This design was run with modified .lib files in place of the original ASAP7 PDK's. Gate delays, capacitances and power were changed (see the excerpt below), so these are not the results of the original ASAP7. The PDK's .lef, .gds and wire RC files are unchanged.

File: config.mk
export PLATFORM = asap7
export DESIGN_NAME = mem_io_responder
export DESIGN_NICKNAME = d
export VERILOG_FILES = /design/src/rtl/mem_io_pkg.sv /design/src/rtl/sync_ram_128x9.sv /design/src/rtl/mem_io_responder.sv
export SDC_FILE = /design/constraint.sdc
export NUM_CORES = 1
export LEC_CHECK = 0
export BC_NLDM_LIB_FILES = /design/modified/asap7sc7p5t_AO_RVT_FF_nldm_211120.lib /design/modified/asap7sc7p5t_INVBUF_RVT_FF_nldm_220122.lib /design/modified/asap7sc7p5t_OA_RVT_FF_nldm_211120.lib /design/modified/asap7sc7p5t_SIMPLE_RVT_FF_nldm_211120.lib /design/modified/asap7sc7p5t_SEQ_RVT_FF_nldm_220123.lib
export BUFFER_PORTS_ARGS = -buffer_cell BUFx2_ASAP7_75t_R
export CAP_MARGIN = 40
export CORE_UTILIZATION = 60
export CORNER = BC
export DETAILED_ROUTE_END_ITERATION = 7
export PLACE_DENSITY = 0.79
export REMOVE_ABC_BUFFERS = 1
export SYNTH_ARGS = -nofsm -noshare
export SYNTH_HDL_FRONTEND = slang
export SYNTH_HIERARCHICAL = 1
export SYNTH_MINIMUM_KEEP_SIZE = 0
export SYNTH_SLANG_ARGS = --single-unit
File: constraint.sdc
# times in ps, capacitances in fF
create_clock -name clk -period 560 [get_ports clk]
set_clock_uncertainty 10 [all_clocks]
set_input_delay 112 -clock clk [delete_from_list [all_inputs] [get_ports clk]]
set_output_delay 112 -clock clk [all_outputs]
set_load 3 [all_outputs]
File: src/rtl/mem_io_pkg.sv
// mem_io_pkg: shared region encoding and bus sizing for the memory/I-O responder
package mem_io_pkg;
  localparam int DW = 9;
  localparam int RAM_AW = 7;
  typedef enum logic [1:0] {
    RAM = 2'b00,
    LED = 2'b01,
    SW  = 2'b10,
    CNT = 2'b11
  } region_t;
endpackage

File: src/rtl/sync_ram_128x9.sv
// sync_ram_128x9: single write port, registered read-first read port, no array reset
// clk; we_i/waddr_i/wdata_i write port; raddr_i -> rdata_o one edge later (old word on collision)
module sync_ram_128x9 #(
  parameter int DW = 9,
  parameter int AW = 7
) (
  input  logic          clk,
  input  logic          we_i,
  input  logic [AW-1:0] waddr_i,
  input  logic [DW-1:0] wdata_i,
  input  logic [AW-1:0] raddr_i,
  output logic [DW-1:0] rdata_o
);
  logic [DW-1:0] mem_q [2**AW];
  logic [DW-1:0] rdata_q;
  always_ff @(posedge clk) begin
    if (we_i) mem_q[waddr_i] <= wdata_i;
    rdata_q <= mem_q[raddr_i];
  end
  assign rdata_o = rdata_q;
endmodule

File: src/rtl/mem_io_responder.sv
// mem_io_responder: decodes RAM/LED/switch/counter regions behind the processor bus, 1-cycle read latency
// clk, rst (async high); addr_i/dout_i/w_d_i processor bus -> din_o; sw_i -> synchronized switches;
// led_o LED register; load_valid_i/load_addr_i/load_data_i -> load_ready_o loader port into RAM
module mem_io_responder #(
  parameter int DW = mem_io_pkg::DW,
  parameter int RAM_AW = mem_io_pkg::RAM_AW
) (
  input  logic              clk,
  input  logic              rst,
  input  logic [RAM_AW+1:0] addr_i,
  input  logic [DW-1:0]     dout_i,
  input  logic              w_d_i,
  output logic [DW-1:0]     din_o,
  input  logic [DW-1:0]     sw_i,
  output logic [DW-1:0]     led_o,
  input  logic              load_valid_i,
  input  logic [RAM_AW-1:0] load_addr_i,
  input  logic [DW-1:0]     load_data_i,
  output logic              load_ready_o
);
  import mem_io_pkg::*;
  region_t region;
  logic [DW-1:0] led_q, led_d, cnt_q, cnt_d, sw1_q, sw2_q, oth_q, oth_d, ram_rd;
  logic ram_sel_q, ram_we;
  assign region = region_t'(addr_i[RAM_AW+1:RAM_AW]);
  assign load_ready_o = load_valid_i & ~w_d_i & ~rst;
  // RAM array has no reset, so a write coinciding with reset is suppressed here
  assign ram_we = (w_d_i & (region == RAM) & ~rst) | load_ready_o;
  always_comb begin
    led_d = (w_d_i && region == LED) ? dout_i : led_q;
    cnt_d = (w_d_i && region == CNT) ? dout_i : cnt_q + DW'(1);
    oth_d = (region == LED) ? led_q : (region == SW) ? sw2_q : cnt_q;
  end
  // din_o is a mux of registers; ram_sel_q resets to 0 so din_o clears with oth_q
  always_ff @(posedge clk or posedge rst) begin
    if (rst) begin
      led_q     <= '0;
      cnt_q     <= '0;
      sw1_q     <= '0;
      sw2_q     <= '0;
      oth_q     <= '0;
      ram_sel_q <= 1'b0;
    end else begin
      led_q     <= led_d;
      cnt_q     <= cnt_d;
      sw1_q     <= sw_i;
      sw2_q     <= sw1_q;
      oth_q     <= oth_d;
      ram_sel_q <= (region == RAM);
    end
  end
  sync_ram_128x9 #(.DW(DW), .AW(RAM_AW)) u_ram (
    .clk     (clk),
    .we_i    (ram_we),
    .waddr_i (w_d_i ? addr_i[RAM_AW-1:0] : load_addr_i),
    .wdata_i (w_d_i ? dout_i : load_data_i),
    .raddr_i (addr_i[RAM_AW-1:0]),
    .rdata_o (ram_rd)
  );
  assign din_o = ram_sel_q ? ram_rd : oth_q;
  assign led_o = led_q;
endmodule

File: asap7_excerpts/config.mk
# From asap7/config.mk (excerpt)
# A value set with ?= is a default, which the design's own settings replace.
export DONT_USE_CELLS          = *x1p*_ASAP7* *xp*_ASAP7*
export DONT_USE_CELLS          += SDF* ICG*
export MIN_ROUTING_LAYER       ?= M2
export MIN_CLK_ROUTING_LAYER   ?= M4
export MAX_ROUTING_LAYER       ?= M7
File: asap7_excerpts/tech.lef
# From asap7/lef/asap7_tech_1x_201209.lef (excerpt)
LAYER M2
  TYPE ROUTING ;
  DIRECTION HORIZONTAL ;
  WIDTH 0.018 ;
  PITCH 0.045 0.036 ;
END M2
LAYER M3
  TYPE ROUTING ;
  DIRECTION VERTICAL ;
  PITCH 0.036 ;
  WIDTH 0.018 ;
END M3
LAYER M4
  TYPE ROUTING ;
  DIRECTION HORIZONTAL ;
  PITCH 0.048 ;
  WIDTH 0.024 ;
END M4
LAYER M5
  TYPE ROUTING ;
  DIRECTION VERTICAL ;
  PITCH 0.048 ;
  WIDTH 0.024 ;
END M5
LAYER M6
  TYPE ROUTING ;
  DIRECTION HORIZONTAL ;
  PITCH 0.064 ;
  WIDTH 0.032 ;
END M6
LAYER M7
  TYPE ROUTING ;
  DIRECTION VERTICAL ;
  PITCH 0.064 ;
  WIDTH 0.032 ;
  TYPE ROUTING ;
  DIRECTION VERTICAL ;
END M7
# From asap7/lef/asap7sc7p5t_28_R_1x_220121a.lef (excerpt)
SITE asap7sc7p5t
  CLASS CORE ;
  SIZE 0.054 BY 0.270 ;
END asap7sc7p5t
File: asap7_excerpts/setRC.tcl
# From asap7/setRC.tcl (excerpt)
# kohm/um and fF/um, for estimates until the routed wires are extracted.
set_layer_rc -layer M2 -resistance 4.62311E-02 -capacitance 1.84542E-01
set_layer_rc -layer M3 -resistance 3.63251E-02 -capacitance 1.53955E-01
set_layer_rc -layer M4 -resistance 2.03083E-02 -capacitance 1.89434E-01
set_layer_rc -layer M5 -resistance 1.93005E-02 -capacitance 1.71593E-01
set_layer_rc -layer M6 -resistance 1.18619E-02 -capacitance 1.76146E-01
set_layer_rc -layer M7 -resistance 1.25311E-02 -capacitance 1.47030E-01
set_wire_rc -signal -resistance 3.23151E-02 -capacitance 1.73323E-01
set_wire_rc -clock -resistance 5.13971E-02 -capacitance 1.44549E-01
File: asap7_excerpts/modified/cells.lib
/* Modified .lib (not the original ASAP7 values) */
/* Excerpt of the modified library that the flow read. It holds, for a selection of cell families,
   the type with the most total area after synthesis of run 1. It also covers part of the worst
   setup path after synthesis of run 1. Delay tables are given for some arcs of that path, cut to
   the rows and columns near its slews and loads. Of an arc's conditions, only those that set its
   delay on the path are kept. The other tables are samples, cut to their first index points. Units
   and nominal conditions, the same in each file, are given once. Everything else is left out. */
/* /design/modified/asap7sc7p5t_AO_RVT_FF_nldm_211120.lib (modified) */
library (asap7sc7p5t_AO_RVT_FF_nldm_211120) {
  delay_model : table_lookup;
  capacitive_load_unit (1,ff);
  leakage_power_unit : "1pW";
  time_unit : "1ps";
  voltage_unit : "1V";
  input_threshold_pct_fall : 50;
  input_threshold_pct_rise : 50;
  nom_voltage : 0.77;
  output_threshold_pct_fall : 50;
  output_threshold_pct_rise : 50;
  slew_lower_threshold_pct_fall : 10;
  slew_lower_threshold_pct_rise : 10;
  slew_upper_threshold_pct_fall : 90;
  slew_upper_threshold_pct_rise : 90;
  lu_table_template (delay_template_7x7_x1) {
    variable_1 : input_net_transition;
    variable_2 : total_output_net_capacitance;
  }
  power_lut_template (power_template_7x7_x1) {
    variable_1 : input_transition_time;
    variable_2 : total_output_net_capacitance;
  }
  cell (AO21x1_ASAP7_75t_R) {
    area : 0.08748;
    leakage_power () {
      value : 72.1733;
    }
    pin (Y) {
      direction : output;
      function : "(A1 * A2) + (B)";
      timing () {
        related_pin : "A1";
        timing_sense : positive_unate;
        timing_type : combinational;
        cell_rise (delay_template_7x7_x1) {
          index_1 ("5, 10, 20");
          index_2 ("0.72, 1.44, 2.88");
          values ( \
            "9.72135, 11.5147, 14.7269", \
            "10.4135, 12.2098, 15.4178", \
            "11.5596, 13.3888, 16.6308" \
          );
        }
      }
      internal_power () {
        related_pin : "B";
        when : "(!A1 * !A2)";
        rise_power (power_template_7x7_x1) {
          index_1 ("5, 10");
          index_2 ("0.72, 1.44, 2.88");
          values ( \
            "0.10837, 0.113468, 0.117889", \
            "0.103166, 0.107361, 0.111938" \
          );
        }
      }
    }
    pin (A1) {
      direction : input;
      capacitance : 0.78121;
    }
    pin (A2) {
      direction : input;
      capacitance : 0.799058;
    }
    pin (B) {
      direction : input;
      capacitance : 0.799423;
    }
  }
}
/* /design/modified/asap7sc7p5t_INVBUF_RVT_FF_nldm_220122.lib (modified) */
library (asap7sc7p5t_INVBUF_RVT_FF_nldm_211120) {
  lu_table_template (delay_template_7x7_x1) {
    variable_1 : input_net_transition;
    variable_2 : total_output_net_capacitance;
  }
  cell (BUFx2_ASAP7_75t_R) {
    area : 0.0729;
    leakage_power () {
      value : 64.3642;
    }
    pin (Y) {
      direction : output;
      function : "A";
    }
    pin (A) {
      direction : input;
      capacitance : 0.663598;
    }
  }
  cell (BUFx3_ASAP7_75t_R) {
    area : 0.08748;
    pin (Y) {
      direction : output;
      function : "A";
      timing () {
        related_pin : "A";
        timing_sense : positive_unate;
        timing_type : combinational;
        cell_rise (delay_template_7x7_x1) {
          index_1 ("20, 40");
          index_2 ("5.76, 11.52");
          values ( \
            "17.5392, 22.0663", \
            "20.692, 25.2985" \
          );
        }
      }
    }
    pin (A) {
      direction : input;
      capacitance : 0.79754;
    }
  }
  cell (INVx1_ASAP7_75t_R) {
    area : 0.04374;
    leakage_power () {
      value : 28.7023;
    }
    pin (Y) {
      direction : output;
      function : "!A";
      timing () {
        related_pin : "A";
        timing_sense : negative_unate;
        timing_type : combinational;
        cell_rise (delay_template_7x7_x1) {
          index_1 ("5, 10");
          index_2 ("23.04, 46.08");
          values ( \
            "70.8289, 137.703", \
            "72.5731, 139.546" \
          );
        }
      }
    }
    pin (A) {
      direction : input;
      capacitance : 0.711065;
    }
  }
}
/* /design/modified/asap7sc7p5t_OA_RVT_FF_nldm_211120.lib (modified) */
library (asap7sc7p5t_OA_RVT_FF_nldm_211120) {
  lu_table_template (delay_template_7x7_x1) {
    variable_1 : input_net_transition;
    variable_2 : total_output_net_capacitance;
  }
  cell (OA211x2_ASAP7_75t_R) {
    area : 0.11664;
    leakage_power () {
      value : 160.41;
    }
    pin (Y) {
      direction : output;
      function : "(A1 * B * C) + (A2 * B * C)";
    }
    pin (A1) {
      direction : input;
      capacitance : 0.616929;
    }
    pin (A2) {
      direction : input;
      capacitance : 0.650278;
    }
    pin (B) {
      direction : input;
      capacitance : 0.498199;
    }
    pin (C) {
      direction : input;
      capacitance : 0.509878;
    }
  }
  cell (OA21x2_ASAP7_75t_R) {
    area : 0.10206;
    pin (Y) {
      direction : output;
      function : "(A1 * B) + (A2 * B)";
      timing () {
        related_pin : "B";
        timing_sense : positive_unate;
        timing_type : combinational;
        when : "(A1 * !A2)";
        cell_rise (delay_template_7x7_x1) {
          index_1 ("10, 20");
          index_2 ("1.44, 2.88, 5.76");
          values ( \
            "13.711, 15.7504, 19.2536", \
            "15.1453, 17.1818, 20.6878" \
          );
        }
      }
    }
    pin (A1) {
      direction : input;
      capacitance : 0.704927;
    }
    pin (A2) {
      direction : input;
      capacitance : 0.739279;
    }
    pin (B) {
      direction : input;
      capacitance : 0.725406;
    }
  }
}
/* /design/modified/asap7sc7p5t_SIMPLE_RVT_FF_nldm_211120.lib (modified) */
library (asap7sc7p5t_SIMPLE_RVT_FF_nldm_250407) {
  lu_table_template (delay_template_7x7) {
    variable_1 : input_net_transition;
    variable_2 : total_output_net_capacitance;
  }
  power_lut_template (power_template_7x7) {
    variable_1 : input_transition_time;
    variable_2 : total_output_net_capacitance;
  }
  cell (AND2x2_ASAP7_75t_R) {
    area : 0.08748;
    cell_leakage_power : 125.204;
    leakage_power () {
      value : 125.204;
    }
    pin (Y) {
      direction : output;
      function : "(A * B)";
    }
    pin (A) {
      direction : input;
      capacitance : 0.571182;
    }
    pin (B) {
      direction : input;
      capacitance : 0.582781;
    }
  }
  cell (AND3x1_ASAP7_75t_R) {
    area : 0.08748;
    pin (Y) {
      direction : output;
      function : "(A * B * C)";
      timing () {
        related_pin : "C";
        timing_sense : positive_unate;
        timing_type : combinational;
        cell_rise (delay_template_7x7) {
          index_1 ("5, 10, 20, 40, 80, 160, 320");
          index_2 ("1.44, 2.88, 5.76");
          values ( \
            "26.8456, 32.9004, 43.7794", \
            "27.7498, 33.8081, 44.6767", \
            "29.3918, 35.4664, 46.3551", \
            "31.8398, 38.0176, 49.0745", \
            "35.5727, 41.8, 52.9317", \
            "40.7521, 47.2703, 58.6371", \
            "47.2397, 54.3228, 66.226" \
          );
        }
      }
    }
    pin (A) {
      direction : input;
      capacitance : 0.659855;
    }
    pin (B) {
      direction : input;
      capacitance : 0.618571;
    }
    pin (C) {
      direction : input;
      capacitance : 0.651871;
    }
  }
  cell (NAND2x1_ASAP7_75t_R) {
    area : 0.08748;
    cell_leakage_power : 75.2135;
    leakage_power () {
      value : 75.2135;
    }
    pin (Y) {
      direction : output;
      function : "(!A) + (!B)";
      timing () {
        related_pin : "B";
        timing_sense : negative_unate;
        timing_type : combinational;
        cell_rise (delay_template_7x7) {
          index_1 ("10, 20, 40");
          index_2 ("0.72, 1.44, 2.88");
          values ( \
            "8.03799, 10.2139, 14.3069", \
            "10.3476, 13.2252, 17.7827", \
            "13.7296, 17.4997, 23.4829" \
          );
        }
      }
    }
    pin (A) {
      direction : input;
      capacitance : 1.45662;
    }
    pin (B) {
      direction : input;
      capacitance : 1.45874;
    }
  }
  cell (NOR2x1_ASAP7_75t_R) {
    area : 0.08748;
    cell_leakage_power : 68.3506;
    leakage_power () {
      value : 68.3506;
    }
    pin (Y) {
      direction : output;
      function : "(!A * !B)";
      timing () {
        related_pin : "A";
        timing_sense : negative_unate;
        timing_type : combinational;
        cell_rise (delay_template_7x7) {
          index_1 ("5, 10");
          index_2 ("0.72, 1.44");
          values ( \
            "7.20765, 9.21438", \
            "8.5023, 10.5731" \
          );
        }
      }
      internal_power () {
        related_pin : "B";
        rise_power (power_template_7x7) {
          index_1 ("5, 10");
          index_2 ("0.72, 1.44");
          values ( \
            "0.454566, 0.465071", \
            "0.442886, 0.451598" \
          );
        }
      }
    }
    pin (A) {
      direction : input;
      capacitance : 1.1766;
    }
    pin (B) {
      direction : input;
      capacitance : 1.19253;
    }
  }
  cell (OR2x2_ASAP7_75t_R) {
    area : 0.08748;
    cell_leakage_power : 153.791;
    leakage_power () {
      value : 153.791;
    }
    pin (Y) {
      direction : output;
      function : "(A) + (B)";
      timing () {
        related_pin : "A";
        timing_sense : positive_unate;
        timing_type : combinational;
        cell_rise (delay_template_7x7) {
          index_1 ("40, 80, 160");
          index_2 ("2.88, 5.76");
          values ( \
            "34.0948, 39.7297", \
            "41.8895, 47.5909", \
            "52.1315, 58.0605" \
          );
        }
      }
    }
    pin (A) {
      direction : input;
      capacitance : 0.780802;
    }
    pin (B) {
      direction : input;
      capacitance : 0.777977;
    }
  }
  cell (TIEHIx1_ASAP7_75t_R) {
    area : 0.04374;
    cell_leakage_power : 1.11565;
    leakage_power () {
      value : 1.11565;
    }
    pin (H) {
      direction : output;
      function : "1";
    }
  }
  cell (XOR2x2_ASAP7_75t_R) {
    area : 0.16038;
    cell_leakage_power : 137.216;
    leakage_power () {
      value : 137.216;
    }
    pin (Y) {
      direction : output;
      function : "(A * !B) + (!A * B)";
      timing () {
        related_pin : "A";
        timing_sense : non_unate;
        timing_type : combinational;
        cell_rise (delay_template_7x7) {
          index_1 ("5, 10");
          index_2 ("1.44, 2.88, 5.76");
          values ( \
            "25.3486, 28.1855, 33.0148", \
            "26.9587, 29.8002, 34.6286" \
          );
        }
      }
    }
    pin (A) {
      direction : input;
      capacitance : 0.985868;
    }
    pin (B) {
      direction : input;
      capacitance : 1.07092;
    }
  }
}
/* /design/modified/asap7sc7p5t_SEQ_RVT_FF_nldm_220123.lib (modified) */
library (asap7sc7p5t_SEQ_RVT_FF_nldm_220123) {
  lu_table_template (delay_template_7x7) {
    variable_1 : input_net_transition;
    variable_2 : total_output_net_capacitance;
  }
  power_lut_template (passive_power_template_7x1) {
    variable_1 : input_transition_time;
  }
  cell (DFFHQNx1_ASAP7_75t_R) {
    area : 0.2916;
    leakage_power () {
      value : 167.275;
    }
    pin (QN) {
      direction : output;
      function : "IQN";
      timing () {
        related_pin : "CLK";
        timing_sense : non_unate;
        timing_type : rising_edge;
        cell_rise (delay_template_7x7) {
          index_1 ("5, 10, 20");
          index_2 ("0.72, 1.44");
          values ( \
            "32.0672, 35.2319", \
            "33.5614, 36.6883", \
            "35.9971, 39.1638" \
          );
        }
      }
    }
    pin (CLK) {
      direction : input;
      capacitance : 0.553331;
      internal_power () {
        when : "(!D * !QN)";
        fall_power (passive_power_template_7x1) {
          index_1 ("5, 10");
          values ( \
            "0.715339, 0.709565" \
          );
        }
      }
    }
    pin (D) {
      direction : input;
      capacitance : 0.658631;
    }
    ff (IQN,IQNN) {
      clocked_on : "CLK";
      next_state : "!D";
    }
  }
}
The following results are with the modified .lib, not the original.
Yosys cells after proc, flatten, opt, wreduce, memory -nomap -nowiden. Memories as Yosys holds them, arrays and structs flattened. A register that Yosys moved wholly into a read port is not among the register bits. Cells that the tools add are included. Widths: inputs -> output; s select.

Register bits: 46. Memory bits (writable): 1152. Output and inout bits: 19. Memories: 1.

Memory list: u_ram.mem_q (depth 128, bits a word 9, rd ports 1, clocked after Yosys merged registers in 1, write ports 1, RTL line sync_ram_128x9.sv:14) `logic [DW-1:0] mem_q [2**AW];`.

$add $sub $neg: 1. Equality and inequality tests: 3. Multiplexer cells: 8. Bitwise logic cells: 7. Reductions and logical operators: 3.

Operators with widths (number): $mux 9 (5); $add 9x1->9 const B (1); $mux 7 (1); $and 1x1->1 (4); $eq 2x2->1 const B (2); $eq 2x1->1 const B (1); $logic_and 1x1->1 (2); $logic_not 2->1 (1); $mux 1 (2); $not 1->1 (2); $or 1x1->1 (1).

Logic depth before layout (Yosys ltp). Gate-level depths: netlist of run 1.

Depth after elaboration: 6. Depth in mapped cells: 13. Mapped depth without buffers: 8.

By module. The synthesis of run 1 kept the hierarchy.

By module, submodules not included: sync_ram_128x9 (instances 1, cells each 6229, area each 789.332 µm², seq. area each 338.548 µm²); mem_io_responder (instances 1, cells each 229, area each 33.592 µm², seq. area each 17.438 µm²).

Worst setup path before layout of run 1. Ideal clock, no wire load.

Path type: input port to flip-flop. From: input rst. To: memory u_ram.mem_q[102][5]. Data arrival time: 495.9 ps. Required time: 535.8 ps. Setup slack: 40.0 ps. Stages: 11. Cells stage by stage: INVx1 AND3x1 OR2x2 AND2x2 AND3x1 BUFx3 BUFx2 NAND2x1 BUFx2 NAND2x1 OA21x2.

Word-level cells in the longest chain between the ends: 5.

Ends and longest elaborated chain: start, declared (RTL line mem_io_responder.sv:9) `input logic rst,`; $not 1->1 (RTL line mem_io_responder.sv:26) `assign load_ready_o = load_valid_i & ~w_d_i & ~rst;`; $and 1x1->1 (RTL line mem_io_responder.sv:26); via load_ready_o (RTL line mem_io_responder.sv:19) `output logic load_ready_o`; $or 1x1->1 (RTL line mem_io_responder.sv:28) `assign ram_we = (w_d_i & (region == RAM) & ~rst) | load_ready_o;`; via ram_we (RTL line mem_io_responder.sv:24) `logic ram_sel_q, ram_we;`; $mux 1 (RTL line sync_ram_128x9.sv:17) `if (we_i) mem_q[waddr_i] <= wdata_i;`; $mux 1 (not written as such) (RTL line sync_ram_128x9.sv:17); end, declared (RTL line sync_ram_128x9.sv:14).

The timed path passes the listed nets, and every way through them passes these cells.

Cells and area after synthesis of run 1, for the excerpt's cell types.
Instances and area: DFFHQNx1 (number 1161, total area 338.548 µm²); AO21x1 (number 1085, total area 94.916 µm²); NOR2x1 (number 854, total area 74.708 µm²); NAND2x1 (number 656, total area 57.387 µm²); OA211x2 (number 458, total area 53.421 µm²); BUFx2 (number 550, total area 40.095 µm²); OA21x2 (number 275, total area 28.066 µm²); INVx1 (number 436, total area 19.071 µm²); AND2x2 (number 203, total area 17.758 µm²); AND3x1 (number 178, total area 15.571 µm²); OR2x2 (number 109, total area 9.535 µm²); BUFx3 (number 39, total area 3.412 µm²); XOR2x2 (number 4, total area 0.642 µm²); TIEHIx1 (number 1, total area 0.044 µm²); other types (25) (number 449, total area 69.751 µm²); all cells (number 6458, total area 822.924 µm²).

Cell delays on the worst setup path before layout of run 1. Ideal clock, no wire load.

Path type: input port to flip-flop. Input arrival: 112.0 ps.

Arcs: INVx1 (timing arc A to Y, edge in and out fall to rise, slew at the input 0.0 ps, load 40.42 fF, cell delay 119.5 ps); AND3x1 (timing arc C to Y, edge in and out rise to rise, slew at the input 266.8 ps, load 3.76 fF, cell delay 55.6 ps); OR2x2 (timing arc A to Y, edge in and out rise to rise, slew at the input 40.5 ps, load 3.74 fF, cell delay 35.9 ps); AND2x2 (timing arc A to Y, edge in and out rise to rise, slew at the input 20.3 ps, load 1.96 fF, cell delay 24.9 ps); AND3x1 (timing arc C to Y, edge in and out rise to rise, slew at the input 13.8 ps, load 3.66 fF, cell delay 37.4 ps); BUFx3 (timing arc A to Y, edge in and out rise to rise, slew at the input 35.4 ps, load 7.58 fF, cell delay 21.4 ps); BUFx2 (timing arc A to Y, edge in and out rise to rise, slew at the input 16.2 ps, load 7.91 fF, cell delay 21.8 ps); NAND2x1 (timing arc A to Y, edge in and out rise to fall, slew at the input 22.7 ps, load 5.04 fF, cell delay 18.5 ps); BUFx2 (timing arc A to Y, edge in and out fall to fall, slew at the input 28.7 ps, load 8.41 fF, cell delay 25.4 ps); NAND2x1 (timing arc B to Y, edge in and out fall to rise, slew at the input 20.7 ps, load 0.73 fF, cell delay 10.5 ps); OA21x2 (timing arc B to Y, edge in and out rise to rise, slew at the input 13.2 ps, load 0.66 fF, cell delay 13.1 ps).

Data arrival time: 495.9 ps. Required time: 535.8 ps. Setup slack: 40.0 ps.

The following results are with the modified .lib, not the original.
==> results of run 1 <==
==> flip-flops by register name, summed over array words and instances (netlist names) <==
register	cells
sw1_q	9
cnt_q	9
u_ram/mem_q	1152
led_o	9
ram_sel_q	1
sw2_q	9
oth_q	9
u_ram/rdata_o	9
==> kinds of logic (layout without fill, tap and decap cells) <==
| kind of cell | count (synthesis) | after routing |
|---|---|---|
| other | 1 | 46 |
| flip-flops | 1207 | 1207 |
| AO/OA/AOI/OAI | 2023 | 2023 |
| XOR/XNOR | 4 | 4 |
| AND/OR/NAND/NOR | 2158 | 2158 |
| buffers and inverters | 1065 | 753 |
==> layer usage <==
metal | vias up | part of all wire | wire length [microns]
M7 | - | 0.00032 | 6
M6 | 2 | 0.00042 | 8
M5 | 8 | 0.017 | 317
M4 | 286 | 0.14 | 2720
M3 | 4209 | 0.49 | 9160
M2 | 30400 | 0.35 | 6680
M1 | 20800 | - | -
==> worst paths after layout <==
kind / start / to / slack, ps / cells past startpoint
hold reg to reg: sw1_q[2] / sw2_q[2] / 17 / 1
max in group asynchronous: rst / oth_q[6] / 464 / 3
setup / recovery: addr_i[0] / u_ram/rdata_o[4] / 129 / 10
hold / removal: sw1_q[2] / sw2_q[2] / 17 / 1
setup reg to reg: u_ram/mem_q[102][5] / u_ram/rdata_o[5] / 318 / 7
min in group asynchronous: rst / oth_q[8] / 46 / 3
==> metrics by stage <==
| stage | setup slack [ps] | hold WS [ps] | instances |
|---|---|---|---|
| 3_5_place_dp | 85.3 | 20.9 | 6434 |
| 5_1_grt | 137 | 14.9 | 6532 |
| 3_3_place_gp | 83.8 | 20.5 | 6427 |
| 4_1_cts | 166 | 14.5 | 6531 |
| 6_report | 129 | 16.9 | 6532 |
| 2_1_floorplan | -222 | 20.4 | 5876 |
==> cells in the final DEF, fill, tap and decap left out, types with 110 or more instances in the layout <==
cell / n
BUFx3: 110
OA21x2: 275
NOR2x1: 853
AND3x1: 176
NAND2x1: 656
DFFHQNx1: 1161
AO21x1: 1076
AND2x2: 203
OA211x2: 458
INVx1: 436
==> power groups by stage <==
stage | sequential, W | clock [W] | combinational, W
finish | 0.00389 | 0.00207 | 0.00116
global route | 0.00390 | 0.00215 | 0.00120
CTS | 0.00390 | 0.00207 | 0.00115
detailed placement | 0.00400 | 0 | 0.00114
global placement | 0.00400 | 0 | 0.00112
floorplan | 0.00398 | 0 | 0.000912
==> layout make-up <==
type / instances / area (sq um)
clock inverter: 17 / 1.76
multi-input combinational: 4185 / 399
clock buffer: 80 / 21.1
timing repair buffer: 218 / 22.2
fill: 6717 / 527
sequential: 1207 / 356
tie: 46 / 2.01
tap: 341 / 9.94
inverter: 438 / 19.3
==> impl_results.md, run 1 <==
- Status: finished clean
- Post-synthesis compound-gate area fraction: 0.252
- Fmax: 2320 MHz
- Initial Utilization: 0.606
- Clock Sinks: 1207
- Vias in the first global route: 47800
- Initial drt markers: 1472
- Die X: 39.0 microns
- Share of post-route cells with drive strength above 1: 0.229
- Die Y: 39.0 microns
- Fin Setup TNS: 0 ps
- Critical Path Source Type: primary input
- Cell family with the largest share of critical-path delay: buffers and inverters
- Psw: 0.00210 W
- CTS Root Cell: BUFx8
- Crit path kind: in -> reg
- Clock buffer depth: 3
- Largest area contributor in the netlist: DFFHQNx1
- Residual DRC count: 0
- CP cell instances: BUFx8 > INVx6 > BUFx6f > BUFx6f > OA211x2 > AOI211x1 > OR4x1 > AND3x1 > OR3x1 > OA211x2
- Antenna cells: 0
- First-pass GRT wire length: 27800 microns
- Vias/cell: 8.53
- CTS tree: done
- Synth cell types: 39
- Post_cts resized: 0
- Post-CTS setup buffer count: 0
- Global-route M4 utilization: 0.0361
- Total gr overflow: 0
- Worst rel slew slack: 0.372
- Largest net degree at the start of global routing: 84
- Async SR Flop Fraction: 0.0381
- Hold buffers post-CTS: 0
- Design Power: 0.00713 W
- H-tree depth: 2
- Reg clk slew, reported paths: 14 ps
- Commonest cells in the netlist: DFFHQNx1 (1161), AO21x1 (1085), NOR2x1 (854), NAND2x1 (656), BUFx2 (550)
- Max cap viols: 0
- Final hold violations: 0
- CP endpoint kind: register
- Total CTS buffers: 54
- Seq pwr share: 0.546
- Nets@finish: 6197
- CP arrival: 489 ps
- Simple-gate share of the synthesized area: 0.231
- Core Region: 0.00136 sq mm
- Xor/xnor cell area share of the yosys netlist: 0.000780
- Slew @ Worst Pin: 201 ps
- Area Growth Syn to Fin: 1.02%
- Worst hold path class: reg -> reg
- Routability cong.: 0.593
- Post-DP HPWL: 12100 microns
- Largest family of logic cells by synthesized area: compound AO/OA/AOI/OAI gates
- Switch share: 0.294
- Main area contributors after synthesis: DFFHQNx1 (41%), AO21x1 (12%), NOR2x1 (9.1%), NAND2x1 (7.0%), OA211x2 (6.5%)
- Slowest stage delay, CP: 58 ps
- Number of port buffers: 65
- Crit path max fanout: 44
- Global route hottest layer: M2
- Critical path buffer and inverter count: 4
- Global Route M3 Usage: 0.294
- Pint: 0.00503 W
- Most common cell in the netlist: DFFHQNx1
- RSZ-0062 raised after global routing: false
- Final Core Density: 0.612
- Adder-cell share of the synthesized area: 0
- WL per Instance: 2.89 microns
- Design Area, Final: 831 sq um
- Clk pwr share: 0.291
- Detailed Route WL: 18900 microns
- Static Leakage: 618 nW
- 1st-pass router iterations: 6
- Final Cycle Share: 0.770
- Clk Latency, worst-skew pair: 79 ps
- Pwr/cell area: 8570 mW/mm^2
- Post-Syn Area per Cell: 0.127 sq um
- Via Count: 55700
- M2 Usage GRT: 0.352
- Post-Syn Area: 823 sq um
- Synth warn: 33
- Sequential area share after synthesis: 0.433
- Mapped Cells: 6458
- Seq cells post-synth: 1207
- Comb power frac: 0.163
- Ports: 66
- Max Slew Vio Count: 0
- Min Clock Period, post-route: 431 ps
- CP max stage cell: INVx6
- Final setup violation count: 0
- Top cell type's share of synthesized area: 0.411
- WP data required: 618 ps
- Post-synth top flop: DFFHQNx1
- DIE AREA: 0.00152 sq mm
- Post-DRT Antenna Nets: 0
- GR Util All Layers: 0.144
- Cell Area, Placed: 808 sq um
- Peak supply drop: 4.91 mV
- # rows: 136
No activity file was read; power rests on OpenSTA's default activity.
==> run 2, diff against run 1 <==
--- a/config.mk
+++ b/config.mk
@@ -8,10 +8,10 @@
 export BC_NLDM_LIB_FILES = /design/modified/asap7sc7p5t_AO_RVT_FF_nldm_211120.lib /design/modified/asap7sc7p5t_INVBUF_RVT_FF_nldm_220122.lib /design/modified/asap7sc7p5t_OA_RVT_FF_nldm_211120.lib /design/modified/asap7sc7p5t_SIMPLE_RVT_FF_nldm_211120.lib /design/modified/asap7sc7p5t_SEQ_RVT_FF_nldm_220123.lib
 export BUFFER_PORTS_ARGS = -buffer_cell BUFx2_ASAP7_75t_R
 export CAP_MARGIN = 40
-export CORE_UTILIZATION = 60
+export CORE_UTILIZATION = 57
 export CORNER = BC
 export DETAILED_ROUTE_END_ITERATION = 7
-export PLACE_DENSITY = 0.79
+export PLACE_DENSITY = 0.78
 export REMOVE_ABC_BUFFERS = 1
 export SYNTH_ARGS = -nofsm -noshare
 export SYNTH_HDL_FRONTEND = slang
==> constraint.sdc (replaced) <==
# times in ps, capacitances in fF
create_clock -name clk -period 380 [get_ports clk]
set_clock_uncertainty 10 [all_clocks]
set_input_delay 76 -clock clk [delete_from_list [all_inputs] [get_ports clk]]
set_output_delay 76 -clock clk [all_outputs]
set_load 3 [all_outputs]
The following results are with the modified .lib, not the original.
==> run 2 against run 1 <==
Net effect: count of clock-buffer cells in the layout rose by 3; clock power rose by 50%; die area rose by 5.0%; sequential cell count did not move; non-clock buffer count rose by 235; worst setup slack got worse by 100 ps; critical path type is now reg -> out; critical endpoint is now din_o[1]; highest routed layer unchanged.
==> impl_results.md, run 2 (synthesis gave the netlist of run 1 again) <==
- Status: finished clean
- Final setup violation count: 0
- Crit path max fanout: 18
- Final Core Density: 0.596
- Psw: 0.00313 W
- Sequential cell area: 356 sq um
- Critical Path Source Type: register
- Seq pwr share: 0.542
- Ports: 66
- Slowest stage delay, CP: 66 ps
- Fillcell total: 6933
- Initial Utilization: 0.573
- Total gr overflow: 0
- Antenna cells: 0
- Detailed Route WL: 19000 microns
- Initial drt markers: 1578
- Max reg flops: 1152
- Critical path buffer and inverter count: 2
- Post-DRT Antenna Nets: 0
- Static Leakage: 636 nW
- Largest net degree at the start of global routing: 64
- Number of port buffers: 65
- Die Y: 40.0 microns
- Max Slew Vio Count: 0
- Cell family with the largest share of critical-path delay: buffers and inverters
- Die X: 40.0 microns
- DIE AREA: 0.00160 sq mm
- Fmax: 2840 MHz
- Switch share: 0.296
- Reg clk slew, reported paths: 15 ps
- Min Clock Period, post-route: 352 ps
- Most common cell after layout, fill and taps aside: DFFHQNx1
- 1st-pass router iterations: 4
- # rows: 140
- Area of the multi-input gates: 399 sq um
- Pwr/cell area: 12400 mW/mm^2
- Crit path kind: reg -> out
- Clk pwr share: 0.294
- RSZ-0062 raised after global routing: false
- Slew @ Worst Pin: 196 ps
- Max cap viols: 0
- Core Region: 0.00143 sq mm
- Most flop-heavy register: u_ram/mem_q
- Post_cts resized: 0
- Layout Cells excl Fill: 6782
- Routability cong.: 0.602
- Routed wl M3: 9190 microns
- H-tree depth: 2
- Share of post-route cells with drive strength above 1: 0.258
- CP cell instances: INVx1 > NAND2x1 > OAI21x1 > BUFx2
- Vias in the first global route: 48900
- CP endpoint kind: primary output
- CTS Root Cell: BUFx8
- Fin Setup TNS: 0 ps
- Nets@finish: 6433
- WL per Instance: 2.80 microns
- Peak supply drop: 8.88 mV
- Pint: 0.00746 W
- Clock buffer depth: 3
- Dpl cells: 6652
- WP data required: 294 ps
- GR Util All Layers: 0.137
- CTS tree: done
- Worst rel slew slack: 0.388
- Clock Sinks: 1207
- Area Growth Syn to Fin: 3.87%
- Final Cycle Share: 0.927
- Comb power frac: 0.164
- Vias/cell: 8.28
- WHS: 8.68 ps
- Final hold violations: 0
- Worst hold path class: in -> reg
- Residual DRC count: 0
- First-pass GRT wire length: 28000 microns
- Via Count: 56100
- CP max stage cell: INVx1
- Most frequent cells in the layout: DFFHQNx1 (1161), AO21x1 (1076), NOR2x1 (853), NAND2x1 (656), OA211x2 (458)
- DRT M2 WL: 6770 microns
- Clk Latency, worst-skew pair: 79 ps
- Post-DP HPWL: 12600 microns
- M4 routed wirelength: 2620 microns
- Total CTS buffers: 55
- CP arrival: 266 ps
[run 2: changes by cell type in the layout (fill, tap and decap cells not counted), sizes merged]
cell / previous run / this run
BUF: 298 / 536
CKINVDC: 2 / 5
INV: 453 / 452
[run 2: per-stage QoR]
stage / setup slack [ps] / cell area, sq um / power, W
4_1_cts: 24.2 / 855 / 0.0106
5_1_grt: 18.9 / 855 / 0.0108
2_1_floorplan: -366 / 776 / 0.00722
3_3_place_gp: 4.40 / 828 / 0.00759
6_report: 27.8 / 855 / 0.0106
3_5_place_dp: 5.65 / 828 / 0.00761
[run 2: power groups by stage]
stage / Combinational (W) / Clock (W) / Sequential (W)
6_report: 0.00174 / 0.00311 / 0.00574
4_1_cts: 0.00172 / 0.00311 / 0.00575
3_3_place_gp: 0.00169 / 0 / 0.00590
3_5_place_dp: 0.00171 / 0 / 0.00590
5_1_grt: 0.00180 / 0.00323 / 0.00576
2_1_floorplan: 0.00134 / 0 / 0.00587
[run 2: worst min-delay path, delay by kind of cell]
kind,cells,cell delay [ps]
buffers and inverters,3,30
[run 2: final timing paths]
kind,start,endpoint,slack (ps),depth (start not counted)
worst max-delay path,ram_sel_q,din_o[1],28,4
worst min-delay path,sw_i[6],sw1_q[6],9,3
worst max register to register,u_ram/mem_q[14][6],u_ram/rdata_o[6],147,7
worst min register to register,sw1_q[8],sw2_q[8],16,1
max in group asynchronous,rst,sw1_q[5],316,3
min in group asynchronous,rst,sw1_q[8],13,3
[run 2: layout make-up]
type	instances	share of cell area
multi-input cells	4185	0.467
flip-flops and latches	1207	0.416
repair buffers	453	0.0515
clock buffers	83	0.0250
inverters	438	0.0226
well taps	351	0.0120
clock inverters	19	0.00333
tie cells	46	0.00235
[run 2: routing by layer]
layer,global-route usage,share of wire
M3,0.280,0.48
M4,0.0329,0.14
M7,0,0.00011
M5,0.0203,0.020
M2,0.334,0.36
M6,0,0
[run 2: timing repair]
action	4_1_cts	5_1_grt
hold buffers	28	0
setup buffers	0	0
hold endpoints to repair	14	0
==> run 3, diff against run 2 <==
--- a/config.mk
+++ b/config.mk
@@ -8,10 +8,10 @@
 export BC_NLDM_LIB_FILES = /design/modified/asap7sc7p5t_AO_RVT_FF_nldm_211120.lib /design/modified/asap7sc7p5t_INVBUF_RVT_FF_nldm_220122.lib /design/modified/asap7sc7p5t_OA_RVT_FF_nldm_211120.lib /design/modified/asap7sc7p5t_SIMPLE_RVT_FF_nldm_211120.lib /design/modified/asap7sc7p5t_SEQ_RVT_FF_nldm_220123.lib
 export BUFFER_PORTS_ARGS = -buffer_cell BUFx2_ASAP7_75t_R
 export CAP_MARGIN = 40
-export CORE_UTILIZATION = 57
+export CORE_UTILIZATION = 60
 export CORNER = BC
 export DETAILED_ROUTE_END_ITERATION = 7
-export PLACE_DENSITY = 0.78
+export PLACE_DENSITY = 0.79
 export REMOVE_ABC_BUFFERS = 1
 export SYNTH_ARGS = -nofsm -noshare
 export SYNTH_HDL_FRONTEND = slang
==> constraint.sdc (replaced) <==
# times in ps, capacitances in fF
create_clock -name clk -period 366 [get_ports clk]
set_clock_uncertainty 10 [all_clocks]
set_input_delay 73.2 -clock clk [delete_from_list [all_inputs] [get_ports clk]]
set_output_delay 73.2 -clock clk [all_outputs]
set_load 3 [all_outputs]
The following results are with the modified .lib, not the original.
==> run 3 against run 2 <==
Net effect: count of clock-buffer cells in the layout fell by 2; final area rose by 0.42%; first-iteration DRC count fell by 2.9%; clock power rose by 3%; critical endpoint is now din_o[7].
==> impl_results.md, run 3 (synthesis gave the netlist of run 1 again) <==
- Psw: 0.00325 W
- Die X: 39.0 microns
- Clock buffer depth: 3
- Area of the multi-input gates: 399 sq um
- Nets@finish: 6466
- Detailed Route WL: 19300 microns
- R2r setup slk: 128 ps
- Comb power frac: 0.166
- Initial Utilization: 0.606
- Slowest stage delay, CP: 39 ps
- Slew @ Worst Pin: 163 ps
- Most common cell after layout, fill and taps aside: DFFHQNx1
- M4 routed wirelength: 2770 microns
- Pwr/cell area: 12800 mW/mm^2
- Peak supply drop: 6.84 mV
- Routability cong.: 0.599
- Switch share: 0.296
- Antenna cells: 0
- Min Clock Period, post-route: 317 ps
- Setup slack at placement: -2.76 ps
- Routed wl M3: 9370 microns
- Most flop-heavy register: u_ram/mem_q
- GR Util All Layers: 0.147
- DIE AREA: 0.00152 sq mm
- # rows: 136
- Reg clk slew, reported paths: 27 ps
- R2R Path End: u_ram/rdata_o[4]
- 1st-pass router iterations: 4
- Initial drt markers: 1532
- H-tree depth: 2
- Seq pwr share: 0.543
- Die Y: 39.0 microns
- R2R cell count: 7
- Min-delay src: dout_i[7]
- CP cell instances: INVx1 > BUFx3 > NAND2x1 > OAI21x1 > BUFx2
- Most frequent cells in the layout: DFFHQNx1 (1161), AO21x1 (1076), NOR2x1 (853), NAND2x1 (656), OA211x2 (458)
- Fmax: 3160 MHz
- Status: finished clean
- Max reg flops: 1152
- WP data required: 283 ps
- Final hold violations: 0
- Vias/cell: 8.38
- RSZ-0062 raised after global routing: false
- Critical Path Source Type: register
- First-pass GRT wire length: 28400 microns
- Static Leakage: 641 nW
- Post-DRT Antenna Nets: 0
- Largest net degree at the start of global routing: 78
- Max Slew Vio Count: 0
- Worst setup margin: 49.2 ps
- Clk pwr share: 0.291
- Final Cycle Share: 0.866
- Sequential cell area: 356 sq um
- CP max stage cell: DFFASRHQNx1
- Worst hold path class: in -> reg
- Total CTS buffers: 55
- Post-DP HPWL: 12800 microns
- Crit path max fanout: 10
- Max cap viols: 0
- Worst rel slew slack: 0.489
- Clock Sinks: 1207
- Design Area, Final: 858 sq um
- Min-Delay Endpoint: cnt_q[7]
- Crit path kind: reg -> out
- Residual DRC count: 0
- CTS Root Cell: BUFx8
- Total gr overflow: 0
- Pint: 0.00772 W
- DRT M2 WL: 6800 microns
- Fin Setup TNS: 0 ps
- Min-Delay Path Depth: 3
- CP arrival: 234 ps
- Share of post-route cells with drive strength above 1: 0.261
- Dpl cells: 6668
- WL per Instance: 2.84 microns
- Cell Area, Placed: 833 sq um
- Number of port buffers: 65
- CP endpoint kind: primary output
- CTS tree: done
- Layout Cells excl Fill: 6803
- Vias in the first global route: 49100
- Clk Latency, worst-skew pair: 79 ps
- Fillcell total: 6721
- Area Growth Syn to Fin: 4.31%
- Via Count: 57000
- Reg-to-reg startpoint: u_ram/mem_q[102][4]
- Ports: 66
- Core Region: 0.00136 sq mm
- Final setup violation count: 0
## run 3: cell count changes in the layout (fill, tap and decap cells not counted), sizes merged
cell,before,now
BUF,536,567
INV,452,455
CKINVDC,5,2
## run 3: per-layer routing
layer / vias to the layer above / GRT usage / part of all wire
M1: 21400 / - / -
M2: 31200 / 0.361 / 0.35
M3: 4164 / 0.302 / 0.49
M4: 284 / 0.0338 / 0.14
M5: 4 / 0.0207 / 0.019
M6: 0 / 0 / 0.00010
M7: - / 0 / 0
## run 3: worst max-delay path: cells and delay by family, from the launching register on
kind / cells / cell delay [ps]
DFF: 1 / 39
buffers and inverters: 3 / 88
AOI/OAI and AO/OA: 1 / 9
and+or+nand+nor: 1 / 17
## run 3: how the worst max path moves through the flow
| stage | to | from | cells after the start |
|---|---|---|---|
| after global routing | din_o[5] | ram_sel_q | 5 |
| after global placement | u_ram/mem_q[62][5] | addr_i[0] | 11 |
| after CTS | din_o[5] | ram_sel_q | 5 |
| final | din_o[7] | ram_sel_q | 5 |
| after floorplan | u_ram/rdata_o[5] | addr_i[0] | 7 |
| after detailed placement | u_ram/mem_q[14][6] | addr_i[0] | 11 |
## run 3: layout make-up
type	count	share of cell area
multi-input combinational	4185	0.465
sequential	1207	0.415
timing repair buffer	486	0.0571
clock buffer	81	0.0246
inverter	438	0.0225
tap	341	0.0116
clock inverter	19	0.00241
tie	46	0.00234
## run 3: through the flow
| stage | utilization | total power, W | hold slack, ps |
|---|---|---|---|
| final | 0.632 | 0.0110 | 9.78 |
| after global routing | 0.632 | 0.0112 | 5.06 |
| after CTS | 0.632 | 0.0110 | 0.846 |
| after detailed placement | 0.613 | 0.00791 | 21.2 |
| after global placement | 0.613 | 0.00789 | 20.7 |
| after floorplan | - | 0.00749 | 20.4 |
## run 3: power groups by stage
| stage | Clock (W) | Sequential, W | Combinational (W) |
|---|---|---|---|
| after CTS | 0.00319 | 0.00597 | 0.00180 |
| after global placement | 0 | 0.00613 | 0.00176 |
| after detailed placement | 0 | 0.00613 | 0.00178 |
| final | 0.00320 | 0.00596 | 0.00182 |
| after floorplan | 0 | 0.00610 | 0.00140 |
| after global routing | 0.00331 | 0.00598 | 0.00188 |
## run 3: repair_timing
item | in CTS | in global routing
resized for setup | 0 | 0
hold endpoints to repair | 14 | 0
setup buffers | 0 | 0
hold buffers | 35 | 0
